### config.mk
export PLATFORM = ihp-sg13g2
export DESIGN_NAME = mod_sqrt_unit
export DESIGN_NICKNAME = d
export VERILOG_FILES = /design/src/rtl/mod_sqrt_unit.sv
export SDC_FILE = /design/constraint.sdc
export NUM_CORES = 1
export LEC_CHECK = 0
export BUFFER_PORTS_ARGS = -buffer_cell sg13g2_buf_4
export CAP_MARGIN = 10
export CORE_UTILIZATION = 45
export DETAILED_ROUTE_END_ITERATION = 7
export PLACE_DENSITY_LB_ADDON = 0.25
export SYNTH_ARGS = -nofsm -noshare
export SYNTH_HDL_FRONTEND = slang
export SYNTH_SLANG_ARGS = --single-unit
### constraint.sdc
create_clock -name clk -period 6.81 [get_ports clk]
set_clock_uncertainty 0.2 [all_clocks]
set_input_delay 0 -clock clk [delete_from_list [all_inputs] [get_ports clk]]
set_output_delay 0 -clock clk [all_outputs]
set_load 0.01 [all_outputs]
### src/rtl/mod_sqrt_unit.sv
// Restoring digit-by-digit integer square root: one root bit per clock, valid/ready on both sides.
// Produces mag = floor(sqrt(r)) and the exact remainder rem = r - mag*mag.
module mod_sqrt_unit #(
    parameter int unsigned IN_WIDTH  = 32,
    parameter int unsigned OUT_WIDTH = IN_WIDTH / 2
) (
    input  logic                 clk,
    input  logic                 rst,
    input  logic                 in_valid,
    output logic                 in_ready,
    input  logic [IN_WIDTH-1:0]  r,
    output logic                 out_valid,
    input  logic                 out_ready,
    output logic [OUT_WIDTH-1:0] mag,
    output logic [OUT_WIDTH:0]   rem
);

    localparam int unsigned CntW  = (OUT_WIDTH > 1) ? $clog2(OUT_WIDTH) : 1;
    localparam int unsigned RemW  = OUT_WIDTH + 2;
    localparam int unsigned TrialW = RemW + 2;
    localparam logic [CntW-1:0] LastCnt = CntW'(OUT_WIDTH - 1);

    typedef enum logic [1:0] {
        StIdle,
        StCalc,
        StDone
    } state_e;

    state_e state_q, state_d;

    logic [IN_WIDTH-1:0]  rad_q, rad_d;
    logic [OUT_WIDTH-1:0] root_q, root_d;
    logic [RemW-1:0]      rem_q, rem_d;
    logic [CntW-1:0]      cnt_q, cnt_d;

    logic [TrialW-1:0] trial;
    logic [TrialW-1:0] divisor;
    logic              fits;
    logic              accept;
    logic              last_step;

    always_ff @(posedge clk) begin
        if (rst) begin
            state_q <= StIdle;
        end else begin
            state_q <= state_d;
        end
    end

    always_comb begin
        state_d = state_q;
        unique case (state_q)
            StIdle: if (accept)    state_d = StCalc;
            StCalc: if (last_step) state_d = StDone;
            StDone: if (out_ready) state_d = StIdle;
            default:               state_d = StIdle;
        endcase
    end

    // Outputs read zero outside DONE so an aborted result is never visible.
    always_comb begin
        in_ready  = (state_q == StIdle) && !rst;
        out_valid = (state_q == StDone);
        mag       = out_valid ? root_q : '0;
        rem       = out_valid ? rem_q[OUT_WIDTH:0] : '0;
    end

    assign accept    = in_valid && in_ready;
    assign last_step = (state_q == StCalc) && (cnt_q == LastCnt);

    // Bring down the next two radicand bits and try subtracting 4*root+1.
    assign trial   = {rem_q, rad_q[IN_WIDTH-1 -: 2]};
    assign divisor = {2'b00, root_q, 2'b01};
    assign fits    = (trial >= divisor);

    always_comb begin
        rad_d  = rad_q;
        root_d = root_q;
        rem_d  = rem_q;
        cnt_d  = cnt_q;
        if (accept) begin
            rad_d  = r;
            root_d = '0;
            rem_d  = '0;
            cnt_d  = '0;
        end else if (state_q == StCalc) begin
            rad_d  = rad_q << 2;
            root_d = {root_q[OUT_WIDTH-2:0], fits};
            rem_d  = fits ? RemW'(trial - divisor) : RemW'(trial);
            cnt_d  = cnt_q + CntW'(1);
        end
    end

    always_ff @(posedge clk) begin
        if (rst) begin
            rad_q  <= '0;
            root_q <= '0;
            rem_q  <= '0;
            cnt_q  <= '0;
        end else begin
            rad_q  <= rad_d;
            root_q <= root_d;
            rem_q  <= rem_d;
            cnt_q  <= cnt_d;
        end
    end

endmodule

### ihp-sg13g2_excerpts/config.mk
# From ihp-sg13g2/config.mk (excerpt)
# The design's config.mk overrides what is set with ?=.
export DONT_USE_CELLS += \
sg13g2_lgcp_1 \
sg13g2_sighold \
sg13g2_slgcp_1 \
sg13g2_dfrbp_2
export MIN_ROUTING_LAYER    ?= Metal2
export MAX_ROUTING_LAYER    ?= Metal5
### ihp-sg13g2_excerpts/tech.lef
# From ihp-sg13g2/lef/sg13g2_tech.lef (excerpt)
LAYER Metal1
  TYPE ROUTING ;
  DIRECTION HORIZONTAL ;
  PITCH 0.42 ;
  WIDTH 0.16 ;
END Metal1
LAYER Metal2
  TYPE ROUTING ;
  DIRECTION VERTICAL ;
  PITCH 0.48 ;
  WIDTH 0.20 ;
END Metal2
LAYER Metal3
  TYPE ROUTING ;
  DIRECTION HORIZONTAL ;
  PITCH 0.42 ;
  WIDTH 0.20 ;
END Metal3
LAYER Metal4
  TYPE ROUTING ;
  DIRECTION VERTICAL ;
  PITCH 0.48 ;
  WIDTH 0.20 ;
END Metal4
LAYER Metal5
  TYPE ROUTING ;
  DIRECTION HORIZONTAL ;
  PITCH 0.42 ;
  WIDTH 0.20 ;
END Metal5
# From ihp-sg13g2/lef/sg13g2_stdcell.lef (excerpt)
SITE CoreSite
  CLASS CORE ;
  SIZE 0.48 BY 3.78 ;
END CoreSite
### ihp-sg13g2_excerpts/setRC.tcl
# From ihp-sg13g2/setRC.tcl (excerpt)
# kohm/um and pF/um, for estimates until the routed wires are extracted.
set_layer_rc -layer Metal2 -resistance 2.53519E-03 -capacitance 1.69121E-04
set_layer_rc -layer Metal3 -resistance 1.54329E-03 -capacitance 1.82832E-04
set_layer_rc -layer Metal4 -resistance 6.31424E-04 -capacitance 1.66454E-04
set_layer_rc -layer Metal5 -resistance 6.84051E-04 -capacitance 8.57431E-05
set_wire_rc -signal -resistance 2.07259E-03 -capacitance 1.73072E-04
set_wire_rc -clock -resistance 2.48603E-03 -capacitance 1.44812E-04
### ihp-sg13g2_excerpts/cells.lib
/* Parts of the Liberty data used for synthesis and timing (excerpt, values as in the source).
   Cells: for some kinds of gate, the type with the most instances after synthesis of the first run.
   It also covers part of the worst setup path after synthesis of the first run. Delay tables are
   given for some arcs of that path, cut to the rows and columns near its slews and loads. Of an
   arc's conditions, only those that set its delay on the path are kept. The other tables are
   samples, cut to their first index points. Other cells, attributes and tables are omitted. */
/* ihp-sg13g2/lib/sg13g2_stdcell_typ_1p20V_25C.lib */
library (sg13g2_stdcell_typ_1p20V_25C) {
  delay_model : table_lookup;
  capacitive_load_unit (1,pf);
  leakage_power_unit : "1pW";
  time_unit : "1ns";
  voltage_unit : "1V";
  input_threshold_pct_fall : 50;
  input_threshold_pct_rise : 50;
  nom_temperature : 25;
  nom_voltage : 1.2;
  output_threshold_pct_fall : 50;
  output_threshold_pct_rise : 50;
  slew_lower_threshold_pct_fall : 20;
  slew_lower_threshold_pct_rise : 20;
  slew_upper_threshold_pct_fall : 80;
  slew_upper_threshold_pct_rise : 80;
  operating_conditions (sg13g2_stdcell_typ_1p20V_25C) {
    process : 1;
    temperature : 25;
    voltage : 1.2;
  }
  lu_table_template (TIMING_DELAY_7x7ds1) {
    variable_1 : input_net_transition;
    variable_2 : total_output_net_capacitance;
  }
  power_lut_template (passive_POWER_7x1ds1) {
    variable_1 : input_transition_time;
  }
  cell (sg13g2_a21o_1) {
    area : 12.7008;
    pin (X) {
      direction : "output";
      function : "((A1*A2)+B1)";
      timing () {
        related_pin : "A1";
        timing_sense : positive_unate;
        timing_type : combinational;
        when : "!B1";
        cell_fall (TIMING_DELAY_7x7ds1) {
          index_1 ("0.0966, 0.174");
          index_2 ("0.001, 0.0234, 0.039");
          values ( \
            "0.121914, 0.18623, 0.222115", \
            "0.142003, 0.208081, 0.244239" \
          );
        }
      }
    }
    pin (A1) {
      direction : "input";
      capacitance : 0.00271758;
      rise_capacitance : 0.00270998;
      fall_capacitance : 0.00272519;
    }
    pin (A2) {
      direction : "input";
      capacitance : 0.00280734;
      rise_capacitance : 0.00285139;
      fall_capacitance : 0.00276328;
    }
    pin (B1) {
      direction : "input";
      capacitance : 0.00263163;
      rise_capacitance : 0.00269596;
      fall_capacitance : 0.00256731;
    }
  }
  cell (sg13g2_a21oi_1) {
    area : 9.072;
    cell_leakage_power : 114.477;
    pin (Y) {
      direction : "output";
      function : "!((A1*A2)+B1)";
    }
    pin (A1) {
      direction : "input";
      capacitance : 0.00301392;
      rise_capacitance : 0.00298592;
      fall_capacitance : 0.00304192;
    }
    pin (A2) {
      direction : "input";
      capacitance : 0.00304949;
      rise_capacitance : 0.00309582;
      fall_capacitance : 0.00300316;
    }
    pin (B1) {
      direction : "input";
      capacitance : 0.00287829;
      rise_capacitance : 0.0029488;
      fall_capacitance : 0.00280779;
    }
  }
  cell (sg13g2_and2_1) {
    area : 9.072;
    cell_leakage_power : 137.61;
    pin (X) {
      direction : "output";
      function : "(A*B)";
    }
    pin (A) {
      direction : "input";
      capacitance : 0.00254256;
      rise_capacitance : 0.00254437;
      fall_capacitance : 0.00254074;
    }
    pin (B) {
      direction : "input";
      capacitance : 0.00253612;
      rise_capacitance : 0.0025895;
      fall_capacitance : 0.00248274;
    }
  }
  cell (sg13g2_buf_1) {
    area : 7.2576;
    cell_leakage_power : 110.317;
    pin (X) {
      direction : "output";
      function : "A";
    }
    pin (A) {
      direction : "input";
      capacitance : 0.00226339;
      rise_capacitance : 0.00229273;
      fall_capacitance : 0.00223405;
    }
  }
  cell (sg13g2_buf_16) {
    area : 45.36;
    pin (X) {
      direction : "output";
      function : "A";
      timing () {
        related_pin : "A";
        timing_sense : positive_unate;
        timing_type : combinational;
        cell_fall (TIMING_DELAY_7x7ds1) {
          index_1 ("0.0186, 0.0966");
          index_2 ("0.001, 0.3744");
          values ( \
            "0.0631229, 0.12956", \
            "0.100157, 0.167888" \
          );
        }
      }
    }
    pin (A) {
      direction : "input";
      capacitance : 0.0170499;
      rise_capacitance : 0.0173358;
      fall_capacitance : 0.016764;
    }
  }
  cell (sg13g2_dfrbpq_1) {
    area : 48.9888;
    cell_leakage_power : 510.516;
    pin (Q) {
      direction : "output";
      function : "IQ";
    }
    pin (CLK) {
      direction : "input";
      capacitance : 0.00276968;
      rise_capacitance : 0.00296935;
      fall_capacitance : 0.00253673;
      internal_power () {
        rise_power (passive_POWER_7x1ds1) {
          index_1 ("0.0186, 0.0966");
          values ( \
            "0.0110468, 0.0106605" \
          );
        }
      }
    }
    pin (D) {
      direction : "input";
      capacitance : 0.00141962;
      rise_capacitance : 0.00140953;
      fall_capacitance : 0.00142972;
    }
    pin (RESET_B) {
      direction : "input";
      capacitance : 0.00508666;
      rise_capacitance : 0.00509659;
      fall_capacitance : 0.00507838;
    }
    ff (IQ,IQN) {
      clear : "RESET_B'";
      clocked_on : "CLK";
      next_state : "D";
    }
  }
  cell (sg13g2_nand2b_2) {
    area : 14.5152;
    pin (Y) {
      direction : "output";
      function : "!(!A_N*B)";
      timing () {
        related_pin : "A_N";
        timing_sense : positive_unate;
        timing_type : combinational;
        cell_fall (TIMING_DELAY_7x7ds1) {
          index_1 ("0.0186, 0.0966, 0.174");
          index_2 ("0.001, 0.0468");
          values ( \
            "0.0842136, 0.188233", \
            "0.122387, 0.226631", \
            "0.148539, 0.254066" \
          );
        }
      }
    }
    pin (A_N) {
      direction : "input";
      capacitance : 0.00219968;
      rise_capacitance : 0.00223209;
      fall_capacitance : 0.00216728;
    }
    pin (B) {
      direction : "input";
      capacitance : 0.00561566;
      rise_capacitance : 0.00570838;
      fall_capacitance : 0.00552294;
    }
  }
  cell (sg13g2_o21ai_1) {
    area : 9.072;
    pin (Y) {
      direction : "output";
      function : "!((A1+A2)*B1)";
      timing () {
        related_pin : "A1";
        timing_sense : negative_unate;
        timing_type : combinational;
        cell_fall (TIMING_DELAY_7x7ds1) {
          index_1 ("0.174, 0.3294, 0.6408");
          index_2 ("0.001, 0.0234");
          values ( \
            "0.089886, 0.206298", \
            "0.11147, 0.254549", \
            "0.137592, 0.328458" \
          );
        }
      }
    }
    pin (A1) {
      direction : "input";
      capacitance : 0.00337155;
      rise_capacitance : 0.00346418;
      fall_capacitance : 0.00327892;
    }
    pin (A2) {
      direction : "input";
      capacitance : 0.0033406;
      rise_capacitance : 0.00352754;
      fall_capacitance : 0.00315366;
    }
    pin (B1) {
      direction : "input";
      capacitance : 0.00320963;
      rise_capacitance : 0.00329962;
      fall_capacitance : 0.00311964;
    }
  }
  cell (sg13g2_or3_1) {
    area : 12.7008;
    pin (X) {
      direction : "output";
      function : "(A+B+C)";
      timing () {
        related_pin : "A";
        timing_sense : positive_unate;
        timing_type : combinational;
        cell_fall (TIMING_DELAY_7x7ds1) {
          index_1 ("0.0186, 0.0966");
          index_2 ("0.001, 0.0234, 0.039");
          values ( \
            "0.132965, 0.207909, 0.245782", \
            "0.159973, 0.235072, 0.273302" \
          );
        }
      }
    }
    pin (A) {
      direction : "input";
      capacitance : 0.00259423;
      rise_capacitance : 0.00260481;
      fall_capacitance : 0.00258366;
    }
    pin (B) {
      direction : "input";
      capacitance : 0.00252763;
      rise_capacitance : 0.00256438;
      fall_capacitance : 0.00249088;
    }
    pin (C) {
      direction : "input";
      capacitance : 0.00240308;
      rise_capacitance : 0.00249939;
      fall_capacitance : 0.00230678;
    }
  }
  cell (sg13g2_xnor2_1) {
    area : 14.5152;
    pin (Y) {
      direction : "output";
      function : "!(A^B)";
      timing () {
        related_pin : "B";
        timing_sense : positive_unate;
        timing_type : combinational;
        when : "A";
        cell_rise (TIMING_DELAY_7x7ds1) {
          index_1 ("0.0186, 0.0966, 0.174");
          index_2 ("0.001, 0.0234");
          values ( \
            "0.0680719, 0.134896", \
            "0.100331, 0.168662", \
            "0.121679, 0.190904" \
          );
        }
      }
    }
    pin (A) {
      direction : "input";
      capacitance : 0.00562179;
      rise_capacitance : 0.00565498;
      fall_capacitance : 0.0055886;
    }
    pin (B) {
      direction : "input";
      capacitance : 0.00508831;
      rise_capacitance : 0.00510961;
      fall_capacitance : 0.00506701;
    }
  }
}
---- Use of the excerpt's cells after synthesis of the first run ----
cells by type
  cell                           count  area (sq um)
  dfrbpq_1                       72     3527.2
  and2_1                         67     607.8
  buf_1                          58     420.9
  a21oi_1                        56     508.0
  o21ai_1                        32     290.3
  xnor2_1                        28     406.4
  a21o_1                         7      88.9
  or3_1                          2      25.4
  buf_16                         1      45.4
  nand2b_2                       1      14.5
  types not in the excerpt (21)  268    2529.2
  total                          592    8464.1

---- Slew, load and delay along the worst setup path after synthesis of the first run ----
No wires, ideal clock.
launch
  path kind ............................... register to register
  launch clock arrival .................... 0.0000 ns
arc by arc
  cell      arc     edges       input transition (ns)  fanout  output load (pF)  arc delay (ns)
  dfrbpq_1  CLK->Q  rise->fall  0.0000                 6       0.0182            0.1874
  nand2b_2  A_N->Y  fall->fall  0.0639                 2       0.0060            0.1177
  a221oi_1  B1->Y   fall->rise  0.0439                 3       0.0094            0.1796
  o21ai_1   A1->Y   rise->fall  0.1860                 4       0.0140            0.1603
  a21o_1    A1->X   fall->fall  0.1161                 2       0.0058            0.1408
  a21o_1    A2->X   fall->fall  0.0362                 3       0.0089            0.1303
  a21oi_1   A2->Y   fall->rise  0.0448                 3       0.0092            0.1132
  a221oi_1  A2->Y   rise->fall  0.1038                 1       0.0026            0.0980
  or3_1     A->X    fall->fall  0.0934                 1       0.0084            0.1838
  buf_8     A->X    fall->fall  0.0506                 7       0.0345            0.0902
  buf_16    A->X    fall->fall  0.0294                 10      0.0317            0.0737
  a221oi_1  A2->Y   fall->rise  0.0223                 1       0.0051            0.1567
  xnor2_1   B->Y    rise->rise  0.1349                 1       0.0031            0.1173
  a21oi_1   A2->Y   rise->fall  0.0751                 1       0.0014            0.0665
at the end point
  arrival time ............................ 1.8155 ns
  required time ........................... 6.4816 ns
  setup slack ............................. 4.6661 ns

==> metrics.yaml, run 1 <==
outcome:
  status: "finished with violations"
  violations: "fanout limit"
worst_hold_path:
  hp-class: "in2reg"
timing:
  slew_headroom_pct: 85.2
  post-route-period-util_pct: 38.2
  fmax_mhz: 384
  min_period_ns: 2.60
  fin_ws_ns: 4.21
  finalHoldViolations: 0
  tightest_slew_ns: 0.370
  rsz0062_at_grt: "no"
  drv_slew: 0
  fin_tns_setup_ns: 0
  finalSetupViolCount: 0
  drv_fanout: 1
worst_setup_path:
  r2r-end: "rem_q[9]"
  path_cells: "nand2b_2, a221oi_1, o21ai_1, a21o_1, a21o_1, a21oi_1, a221oi_1, or3_1, buf_1, buf_1, a221oi_1, xnor2_1, a21oi_1"
  cp_max_fo: 8
  arrival_ns: 2.61
  crit_path_end_kind: "register"
  slowest_stage: "dfrbpq_1"
  crit-reg2reg-launch: "root_q[0]"
  crit_end: "rem_q[9]"
  worstSetupStartpointType: "register"
  cpPeakStageDelay_ns: 0.22
  cp-startpoint: "root_q[0]"
  ff2ff_setup_slack_ns: 4.21
  crit_path_frequent_cell: "a221oi_1"
  worstPathRequired_ns: 6.82
  reg2reg_depth: 13
  path_class: "reg2reg"
floorplanning:
  core_area_mm2: 0.0181
  dieArea_mm2: 0.0296
  ios: 71
  fp-row-count: 35
  tapCellCount: 0
  fp.dieW_um: 172
  die_y_um: 172
  initial_core_util_pct: 46.8
global_route:
  first_global_vias: 4822
  grt_usage_pct: 8.58
  grt_pass1_wl_um: 29900
  antenna_found_initial: 0
  grt_max_degree: 17
  grt-ovfl-total: 0
route:
  routed_wl_um: 18000
  drc_errors: 0
  routed.top_layer: "Metal5"
  wl_metal3_um: 7370
  ant_nets: 0
  post_drt_wl_per_cell_um: 21.9
  dr_wl_metal4_um: 815
  dr.pass1.iters: 5
  via_per_inst: 5.75
  metal2_length_um: 9800
  num_vias: 4719
  drt_iter0_markers: 250
pwr:
  p_per_area_mw_per_mm2: 102
  power_w: 0.00117
  vdd_drop_max_uv: 1290
  p_leak_nw: 498
clock_network:
  clock_latency_ns: 0.34
  cts_sinks: 72
  cts_setup_buffers: 0
  clkTransAtPathRegs_ns: 0.03
  htree_levels: 4
  cts-root-buf: "buf_4"
  cts_tree: "done"
  cts_made_buffers: 17
  clockBufferDepth: 2
synthesis:
  synth_seq_cells: 72
  yosysUniqueCellTypes: 31
  synth_flop_cell: "dfrbpq_1"
  yosysWarnings: 1
  synth_area_mm2: 0.00846
  synth_top_area_share_pct: 41.7
  synthCells: 592
  syn_area_per_cell_um2: 14.3
  synth.area.top_cells: "dfrbpq_1, a221oi_1, and2_1"
  yosysTopAreaCell: "dfrbpq_1"
  yosysSeqAreaShare_pct: 41.7
run:
  timing.max_cap.violations: 0
layout:
  drive_above_1_share_pct: 11.1
  nNetsFinal: 851
  diodes: 0
  area_delta_synth_final_pct: 35.1
  nFillCells: 933
place:
  dp_hpwl_um: 13300
  place_congestion: 0.494
  place_ws_ns: 4.25
  port-buffer-count: 70
how the worst min path moves through the flow:
stage               startpoint       end  slack (ns)  cells after the start
floorplan                 r[0]  rad_q[0]       -0.09                      2
global placement          r[1]  rad_q[1]       -0.02                      3
detailed placement        r[0]  rad_q[0]       -0.02                      3
CTS                       r[2]  rad_q[2]        0.03                      4
global route              r[2]  rad_q[2]        0.02                      4
finish                    r[2]  rad_q[2]        0.04                      4
final cells by class:
| type | instances | area, um^2 | area share [%] |
|---|---|---|---|
| tie cells | 72 | 523 | 4.57 |
| flip-flops and latches | 72 | 3530 | 30.8 |
| clock buffers | 17 | 392 | 3.43 |
| multi-input cells | 438 | 4310 | 37.7 |
| repair buffers | 197 | 2550 | 22.3 |
| clock inverters | 8 | 43.5 | 0.381 |
| inverters | 17 | 92.5 | 0.809 |
stage by stage:
stage               hold slack (ns)  std cells  area, um^2  utilization, %
floorplan                   -0.0942        663        8980               -
global placement            -0.0211        729        9900            54.7
detailed placement          -0.0186        729        9900            54.7
CTS                          0.0262        821       11400            63.2
global route                 0.0165        821       11400            63.2
finish                       0.0356        821       11400            63.2
cells in the final DEF (no fill, tap or decap), drive strengths merged:
master	instances
xnor2	28
nor2	46
nor4	2
nand2b	15
buf	147
nand3	10
and2	67
and3	1
a221oi	47
o21ai	32
nor3	39
nand2	54
tiehi	72
inv	25
and4	2
a21oi	56
dfrbpq	72
a22oi	3
nor2b	16
dlygate4sd3	67
xor2	5
a21o	7
or3	2
or2	2
nand4	4
sequential cells by signal, summed over array words and instances (netlist names):
signal   cells
rem_q       18
state_q      2
root_q      16
rad_q       32
cnt_q        4
kinds of logic after synthesis:
kind of cell              Yosys count  synth area share (%)
buffers and inverters              81                  7.31
DFF                                72                  41.7
AOI/OAI and AO/OA                 145                  18.9
and+or+nand+nor                   260                  26.3
other                               1                0.0857
xor gates and xnor gates           33                  5.66
what timing repair did:
| action | 4_1_cts | 5_1_grt |
|---|---|---|
| resized for setup | 0 | 0 |
| hold buffers | 67 | 0 |
| hold endpoints to repair | 51 | 0 |
| setup endpoints to repair | 0 | 0 |
Yosys cell counts (10+ instances only):
cell,n
nor3_1,38
nand2_1,53
buf_1,58
dfrbpq_1,72
o21ai_1,32
nand3_1,10
a21oi_1,56
nor2b_1,15
nor2_1,46
xnor2_1,28
and2_1,67
a221oi_1,47
nand2b_1,14
inv_1,17
critical path: cells and delay by family (launching register included):
family | cells | cell delay (ns)
AOI/OAI and AO/OA | 8 | 1.27
xor gates and xnor gates | 1 | 0.13
buffers and inverters | 2 | 0.33
DFF | 1 | 0.22
and+or+nand+nor | 2 | 0.32
power by group:
group / internal, W / switching [W]
Combinational: 0.000116 / 0.000124
Sequential: 0.000609 / 0.0000185
Clock: 0.000180 / 0.000121
Total: 0.000906 / 0.000263
layer usage:
metal	GRT usage (%)	vias to the layer above
Metal1	-	2472
Metal2	22.5	2097
Metal3	12.7	145
Metal4	0.307	5
Metal5	0	-
No activity file was read; power rests on OpenSTA's default activity.
==> run 2: changes to the inputs <==
--- a/config.mk
+++ b/config.mk
@@ -5,6 +5,7 @@
 export SDC_FILE = /design/constraint.sdc
 export NUM_CORES = 1
 export LEC_CHECK = 0
+export ABC_AREA = 1
 export BUFFER_PORTS_ARGS = -buffer_cell sg13g2_buf_4
 export CAP_MARGIN = 10
 export CORE_UTILIZATION = 45
==> constraint.sdc (replaced) <==
create_clock -name clk -period 2.7 [get_ports clk]
set_clock_uncertainty 0.2 [all_clocks]
set_input_delay 0 -clock clk [delete_from_list [all_inputs] [get_ports clk]]
set_output_delay 0 -clock clk [all_outputs]
set_load 0.01 [all_outputs]
==> run 2 against run 1 <==
Effect of this change:
- the flow still finishes with violations (fanout limit)
- cell area fell by 3.8%
- count of clock-buffer cells in the layout did not move
- critical endpoint is now rad_q[1]
- synthesized cell count fell by 5.6%
- wire length fell by 6.7%
==> metrics.yaml, run 2 <==
pwr:
  p_per_area_mw_per_mm2: 252  # was 102 mW/mm^2
  p_leak_nw: 442  # was 498 nW
  vdd_drop_max_uv: 2640  # was 1290 uV
timing:
  fin_tns_setup_ns: 0  # unchanged
  finalHoldViolations: 0  # unchanged
  fmax_mhz: 407  # was 384 MHz
  hold_ws_ns: 0.108  # was 0.0356 ns
  post-route-period-util_pct: 91.1  # was 38.2%
  min_period_ns: 2.46  # was 2.60 ns
  tightest_slew_ns: 0.325  # was 0.370 ns
  drv_fanout: 1  # unchanged
  slew_headroom_pct: 87.0  # was 85.2%
  rsz0062_at_grt: "no"  # unchanged
  drv_slew: 0  # unchanged
  finalSetupViolCount: 0  # unchanged
worst_setup_path:
  worstPathRequired_ns: 2.71  # was 6.82 ns
  crit_end: "rad_q[1]"  # was rem_q[9]
  crit_path_end_kind: "register"  # unchanged
  arrival_ns: 2.47  # was 2.61 ns
  r2r-end: "rad_q[1]"  # was rem_q[9]
  path_cells: "nor3_1, nand2_2, inv_1, nor2_1, buf_1, buf_1, a22oi_1, dlygate4sd3_1, nor2_1, dlygate4sd3_1"  # was nand2b_2, a221oi_1, o21ai_1, a21o_1, a21o_1, a21oi_1, a221oi_1, or3_1, buf_1, buf_1, a221oi_1, xnor2_1, a21oi_1
  path_class: "reg2reg"  # unchanged
  crit-reg2reg-launch: "state_q[1]"  # was root_q[0]
  worstSetupStartpointType: "register"  # unchanged
  cpPeakStageDelay_ns: 0.38  # was 0.22 ns
  cp-startpoint: "state_q[1]"  # was root_q[0]
  reg2reg_depth: 10  # was 13
  path_delay_family: "buffers and inverters"  # was compound AO/OA/AOI/OAI gates
  slowest_stage: "dlygate4sd3_1"  # was dfrbpq_1
  cp_max_fo: 7  # was 8
  cp_num_cells: 10  # was 13
  timing.critical_path.buf_inv: 5  # was 2
  ff2ff_setup_slack_ns: 0.24  # was 4.21 ns
global_route:
  grt_usage_pct: 8.60  # was 8.58%
  antenna_found_initial: 0  # unchanged
  grt_max_degree: 17  # unchanged
  first_global_vias: 4371  # was 4822
  grt_pass1_wl_um: 27800  # was 29900 um
  grt-ovfl-total: 0  # unchanged
synthesis:
  yosysTopAreaCell: "dfrbpq_1"  # unchanged
  yosysSeqAreaShare_pct: 45.2  # was 41.7%
  synth.area.top_cells: "dfrbpq_1, nand2_1, nor2_1"  # was dfrbpq_1, a221oi_1, and2_1
  synth_top_area_share_pct: 45.2  # was 41.7%
  syn_area_per_cell_um2: 14.0  # was 14.3 um^2
  synth-simple-area-share_pct: 25.5  # was 26.3%
  yosysUniqueCellTypes: 27  # was 31
  yosysWarnings: 1  # unchanged
  synth_flop_cell: "dfrbpq_1"  # unchanged
  synth_comb_area_leader: "simple AND/OR/NAND/NOR gates"  # unchanged
  synth_area_mm2: 0.00781  # was 0.00846 mm^2
  yosys-top-cells-count: "nand2_1, nor2_1, dfrbpq_1"  # was dfrbpq_1, and2_1, buf_1
  synth.mux.area_fraction_pct: 0  # unchanged
  synthCells: 559  # was 592
  synth_xor_area_share_pct: 2.79  # was 5.66%
  post-synth-top-count-cell: "nand2_1"  # was dfrbpq_1
  synth-compound-area-share_pct: 16.8  # was 18.9%
  synth_seq_cells: 72  # unchanged
floorplanning:
  ios: 71  # unchanged
  fp.dieW_um: 167  # was 172 um
  fp-row-count: 34  # was 35
  die_y_um: 167  # was 172 um
  core_area_mm2: 0.0168  # was 0.0181 mm^2
  initial_core_util_pct: 46.4  # was 46.8%
  dieArea_mm2: 0.0278  # was 0.0296 mm^2
  tapCellCount: 0  # unchanged
route:
  num_vias: 4300  # was 4719
  via_per_inst: 5.30  # was 5.75
  ant_nets: 0  # unchanged
  post_drt_wl_per_cell_um: 20.7  # was 21.9 um
  dr.pass1.iters: 5  # unchanged
  routed_wl_um: 16800  # was 18000 um
  drt_iter0_markers: 337  # was 250
  drc_errors: 0  # unchanged
run:
  timing.max_cap.violations: 0  # unchanged
layout:
  final_common_cell: "nand2_1"
  multiInputGateArea_mm2: 0.00353  # was 0.00431 mm^2
  largest_reg_flops: 32  # unchanged
  largest-register: "rad_q"  # unchanged
  final-seq-area_mm2: 0.00353  # unchanged
  diodes: 0  # unchanged
  nNetsFinal: 841  # was 851
  nFillCells: 867  # was 933
  drive_above_1_share_pct: 14.3  # was 11.1%
  area_delta_synth_final_pct: 40.9  # was 35.1%
  top_regs: "rad_q: 32 flops, rem_q: 18 flops, root_q: 16 flops"  # unchanged
  final_cell_mix: "nand2_1, nor2_1, dlygate4sd3_1, dfrbpq_1, tiehi"  # was dfrbpq_1, tiehi, buf_4, and2_1, dlygate4sd3_1
outcome:
  status: "finished with violations"  # unchanged
  violations: "fanout limit"  # unchanged
clock_network:
  cts_sinks: 72  # unchanged
  cts_tree: "done"  # unchanged
  cts_made_buffers: 17  # unchanged
  htree_levels: 4  # unchanged
  clockBufferDepth: 2  # unchanged
  clkTransAtPathRegs_ns: 0.03  # about the same
  clock_latency_ns: 0.33  # was 0.34 ns
  cts-root-buf: "buf_4"  # unchanged
place:
  dp_hpwl_um: 12000  # was 13300 um
  place_congestion: 0.516  # was 0.494
  port-buffer-count: 70  # unchanged
worst_hold_path:
  hp-class: "in2reg"  # unchanged
==> run 2: changes by cell type in the layout (fill, tap and decap cells not counted), sizes merged, moves of 16 or more <==
| cell | delta |
|---|---|
| nand3 | +21 |
| nor2b | +16 |
| nor2 | +33 |
| a221oi | -20 |
| nand2 | +42 |
| inv | +48 |
| nor3 | -34 |
| and2 | -67 |
| xnor2 | -16 |
==> run 2: worst min path at each step <==
stage	from	depth (start not counted)	slack (ns)	endpoint
after floorplan	r[0]	2	-0.07	rad_q[0]
after global placement	r[0]	3	0.001	rad_q[0]
after detailed placement	r[0]	3	0.003	rad_q[0]
after CTS	r[18]	5	0.09	rad_q[18]
after global routing	r[3]	5	0.12	rad_q[3]
final	r[3]	5	0.11	rad_q[3]
==> run 2: routing by layer <==
layer   vias to the layer above  track usage [%]  wire length (um)
Metal1                     2312                -                 -
Metal2                     1856             24.6              9780
Metal3                      130             11.4              6280
Metal4                        2                0               707
Metal5                        -                0                30
==> run 2: cell type report <==
cell class | count | share of cell area [%]
clock inverter | 8 | 0.396
clock buffer | 17 | 3.56
tie | 72 | 4.75
sequential | 72 | 32.1
timing repair buffer | 194 | 23.7
multi-input combinational | 383 | 32.1
inverter | 65 | 3.48
==> run 2: cell families after synthesis <==
logic type,after synthesis
DFF,72
buffers and inverters,103
xor gates and xnor gates,15
AOI/OAI and AO/OA,119
and+or+nand+nor,249
other,1
==> run 2: tightest hold or removal path, stage by stage <==
cell and delay [ns]:
dlygate4sd3_1 0.36, buf_4 0.08, nor2b_1 0.07, a221oi_1 0.06, nor2_1 0.04
==> run 2: through the flow <==
stage / instances / setup WS (ns) / power [W] / area [um^2] / utilization (%)
2_1_floorplan: 630 / 0.607 / 0.00190 / 8330 / -
3_3_place_gp: 710 / 0.392 / 0.00195 / 9320 / 55.4
3_5_place_dp: 710 / 0.302 / 0.00196 / 9320 / 55.4
4_1_cts: 811 / 0.198 / 0.00278 / 11000 / 65.3
5_1_grt: 811 / 0.0476 / 0.00291 / 11000 / 65.3
6_report: 811 / 0.240 / 0.00278 / 11000 / 65.3
==> run 2: timing repair <==
| item | 4_1_cts | 5_1_grt |
|---|---|---|
| setup buffers | 0 | 0 |
| hold buffers | 76 | 0 |
| hold endpoints to repair | 35 | 0 |
| gates resized for setup | 0 | 1 |
| setup endpoints to repair | 0 | 1 |
==> run 2: report_power, final <==
part / internal (W) / switching (W)
logic: 0.000217 / 0.000272
clock network: 0.000455 / 0.000299
registers: 0.00151 / 0.0000284
==> run 3: changes to the inputs <==
--- a/config.mk
+++ b/config.mk
@@ -8,7 +8,7 @@
 export ABC_AREA = 1
 export BUFFER_PORTS_ARGS = -buffer_cell sg13g2_buf_4
 export CAP_MARGIN = 10
-export CORE_UTILIZATION = 45
+export CORE_UTILIZATION = 41
 export DETAILED_ROUTE_END_ITERATION = 7
 export PLACE_DENSITY_LB_ADDON = 0.25
 export SYNTH_ARGS = -nofsm -noshare
==> run 3 against run 2 <==
Effect of this change:
- power decreased by 1.1%
- sequential power about the same
- the run still ends with fanout limit unresolved
- worst setup slack improved by 0.040 ns
- cell area decreased by 4.6%
- count of clock-buffer cells in the layout unchanged
- via count decreased by 6.2%
- fmax increased by 1.7%
- global-route usage decreased by 1.5 points
==> metrics.yaml, run 3 (same netlist as run 2, synthesis figures left out) <==
timing:
  drv_fanout: 1  # unchanged
  slew_headroom_pct: 89.0  # was 87.0%
  fin_tns_setup_ns: 0  # unchanged
  rsz0062_at_grt: "no"  # unchanged
  min_period_ns: 2.42  # was 2.46 ns
  tightest_slew_ns: 0.276  # was 0.325 ns
  hold_ws_ns: 0.0636  # was 0.108 ns
  drv_slew: 0  # unchanged
  finalHoldViolations: 0  # unchanged
  finalSetupViolCount: 0  # unchanged
  fmax_mhz: 413  # was 407 MHz
  post-route-period-util_pct: 89.6  # was 91.1%
route:
  routed_wl_um: 15400  # was 16800 um
  ant_nets: 0  # unchanged
  drc_errors: 0  # unchanged
  num_vias: 4034  # was 4300
  dr.pass1.iters: 4  # was 5
  drt_iter0_markers: 155  # was 337
  post_drt_wl_per_cell_um: 19.8  # was 20.7 um
  via_per_inst: 5.19  # was 5.30
pwr:
  vdd_drop_max_uv: 6360  # was 2640 uV
  p_leak_nw: 578  # was 442 nW
  p_per_area_mw_per_mm2: 262  # was 252 mW/mm^2
layout:
  area_delta_synth_final_pct: 34.5  # was 40.9%
  drive_above_1_share_pct: 15.1  # was 14.3%
  diodes: 0  # unchanged
  final_cell_mix: "nand2_1, nor2_1, dfrbpq_1, tiehi, buf_4"  # was nand2_1, nor2_1, dlygate4sd3_1, dfrbpq_1, tiehi
  largest-register: "rad_q"  # unchanged
  nNetsFinal: 807  # was 841
  top_regs: "rad_q: 32 flops, rem_q: 18 flops, root_q: 16 flops"  # unchanged
  nFillCells: 1076  # was 867
  largest_reg_flops: 32  # unchanged
  final_common_cell: "nand2_1"  # unchanged
clock_network:
  clkTransAtPathRegs_ns: 0.03  # about the same
  htree_levels: 4  # unchanged
  cts_made_buffers: 17  # unchanged
  clock_latency_ns: 0.33  # about the same
  cts-root-buf: "buf_4"  # unchanged
  clockBufferDepth: 2  # unchanged
  cts_sinks: 72  # unchanged
  cts_tree: "done"  # unchanged
global_route:
  metal3_usage_pct: 10.2  # was 11.4%
  grt-ovfl-total: 0  # unchanged
  grt_max_degree: 17  # unchanged
  antenna_found_initial: 0  # unchanged
  grt.busiest_layer: "Metal2"  # unchanged
  grt_usage_pct: 7.12  # was 8.60%
  metal2_usage_pct: 19.3  # was 24.6%
  first_global_vias: 4202  # was 4371
  grt_pass1_wl_um: 25500  # was 27800 um
  use_metal4_pct: 0.0150  # was 0%
worst_setup_path:
  timing.critical_path.buf_inv: 2  # was 5
  cp_max_fo: 7  # unchanged
  reg2reg_depth: 22  # was 10
  path_delay_family: "simple AND/OR/NAND/NOR gates"  # was buffers and inverters
  arrival_ns: 2.42  # was 2.47 ns
  slowest_stage: "dfrbpq_1"  # was dlygate4sd3_1
  crit_path_frequent_cell: "nand2_2"
  cpPeakStageDelay_ns: 0.23  # was 0.38 ns
  crit_path_end_kind: "register"  # unchanged
  worstPathRequired_ns: 2.70  # was 2.71 ns
  worstSetupStartpointType: "register"  # unchanged
  path_class: "reg2reg"  # unchanged
  r2r-end: "rem_q[1]"  # was rad_q[1]
  crit-reg2reg-launch: "rem_q[0]"  # was state_q[1]
  ff2ff_setup_slack_ns: 0.28  # was 0.24 ns
  path_cells: "inv_4, nand2_2, nand2_2, nand3_1, nand3_1, nand2_2, nand3_1, nand2_2, nand3_1, nand2_2, nand3_1, nand2_2, nand3_1, nand2_2, nand3_1, nand2_2, nand3_1, nand2_2, buf_2, nand2_2, xnor2_1, a21oi_2"  # was nor3_1, nand2_2, inv_1, nor2_1, buf_1, buf_1, a22oi_1, dlygate4sd3_1, nor2_1, dlygate4sd3_1
worst_hold_path:
  min_path_cells: 4  # was 5
  hp-class: "in2reg"  # unchanged
  min_to: "state_q[1]"  # was rad_q[3]
  hp-start: "out_ready"  # was r[3]
floorplanning:
  initial_core_util_pct: 41.7  # was 46.4%
  ios: 71  # unchanged
  dieArea_mm2: 0.0299  # was 0.0278 mm^2
  fp-row-count: 36  # was 34
  tapCellCount: 0  # unchanged
  core_area_mm2: 0.0187  # was 0.0168 mm^2
  die_y_um: 173  # was 167 um
  fp.dieW_um: 173  # was 167 um
place:
  dp_hpwl_um: 11800  # was 12000 um
  port-buffer-count: 70  # unchanged
  place_congestion: 0.500  # was 0.516
outcome:
  violations: "fanout limit"  # unchanged
  status: "finished with violations"  # unchanged
run:
  timing.max_cap.violations: 0  # unchanged
-- run 3: cell types whose count changed in the layout (fill, tap and decap cells not counted), sizes merged --
cell and delta:
buf -6, dlygate4sd3 -28
-- run 3: repair_timing --
action | in CTS | in global routing
setup endpoints to repair | 0 | 7
hold endpoints to repair | 50 | 0
resized for setup | 0 | 2
hold buffers | 48 | 0
setup buffers | 0 | 0
-- run 3: through the flow --
step	instances	util (%)	area [um^2]	power, W	worst slack, ns
3_3_place_gp	704	49.5	9280	0.00195	0.371
6_report	777	56.0	10500	0.00275	0.281
3_5_place_dp	704	49.5	9280	0.00196	0.259
5_1_grt	777	56.0	10500	0.00286	0.0140
2_1_floorplan	630	-	8330	0.00190	0.607
4_1_cts	777	56.0	10500	0.00276	0.230
-- run 3: final cells by class --
| cell class | instances | area [um^2] | share of cell area (%) |
|---|---|---|---|
| tie cells | 72 | 523 | 4.97 |
| repair buffers | 160 | 2110 | 20.1 |
| inverters | 65 | 383 | 3.64 |
| multi-input cells | 383 | 3530 | 33.6 |
| clock buffers | 17 | 392 | 3.73 |
| flip-flops and latches | 72 | 3530 | 33.6 |
| clock inverters | 8 | 43.5 | 0.415 |
-- run 3: routing by layer --
| layer | routed length [um] | part of all wire, % |
|---|---|---|
| Metal2 | 8910 | 58 |
| Metal3 | 6200 | 40 |
| Metal4 | 307 | 2.0 |
| Metal5 | 0 | 0 |
-- run 3: tightest hold or removal path: cells and delay by family --
| kind | cells | cell delay [ns] |
|---|---|---|
| AOI/OAI and AO/OA | 1 | 0.05 |
| buffers and inverters | 2 | 0.45 |
| and+or+nand+nor | 1 | 0.06 |
-- run 3: worst max path at each step --
| stage | from | endpoint | slack [ns] | cells after the start |
|---|---|---|---|---|
| after floorplan | rad_q[30] | rem_q[0] | 0.61 | 23 |
| after global placement | rad_q[30] | rem_q[17] | 0.37 | 23 |
| after detailed placement | rad_q[30] | rem_q[1] | 0.26 | 22 |
| after CTS | rad_q[30] | rem_q[1] | 0.23 | 22 |
| after global routing | rad_q[30] | rem_q[1] | 0.01 | 22 |
| final | rem_q[0] | rem_q[1] | 0.28 | 22 |
-- run 3: where the power goes --
part / total, W / switching (W) / internal, W
clock: 0.000757 / 0.000302 / 0.000455
sequential: 0.00153 / 0.0000273 / 0.00151
combinational: 0.000459 / 0.000262 / 0.000196
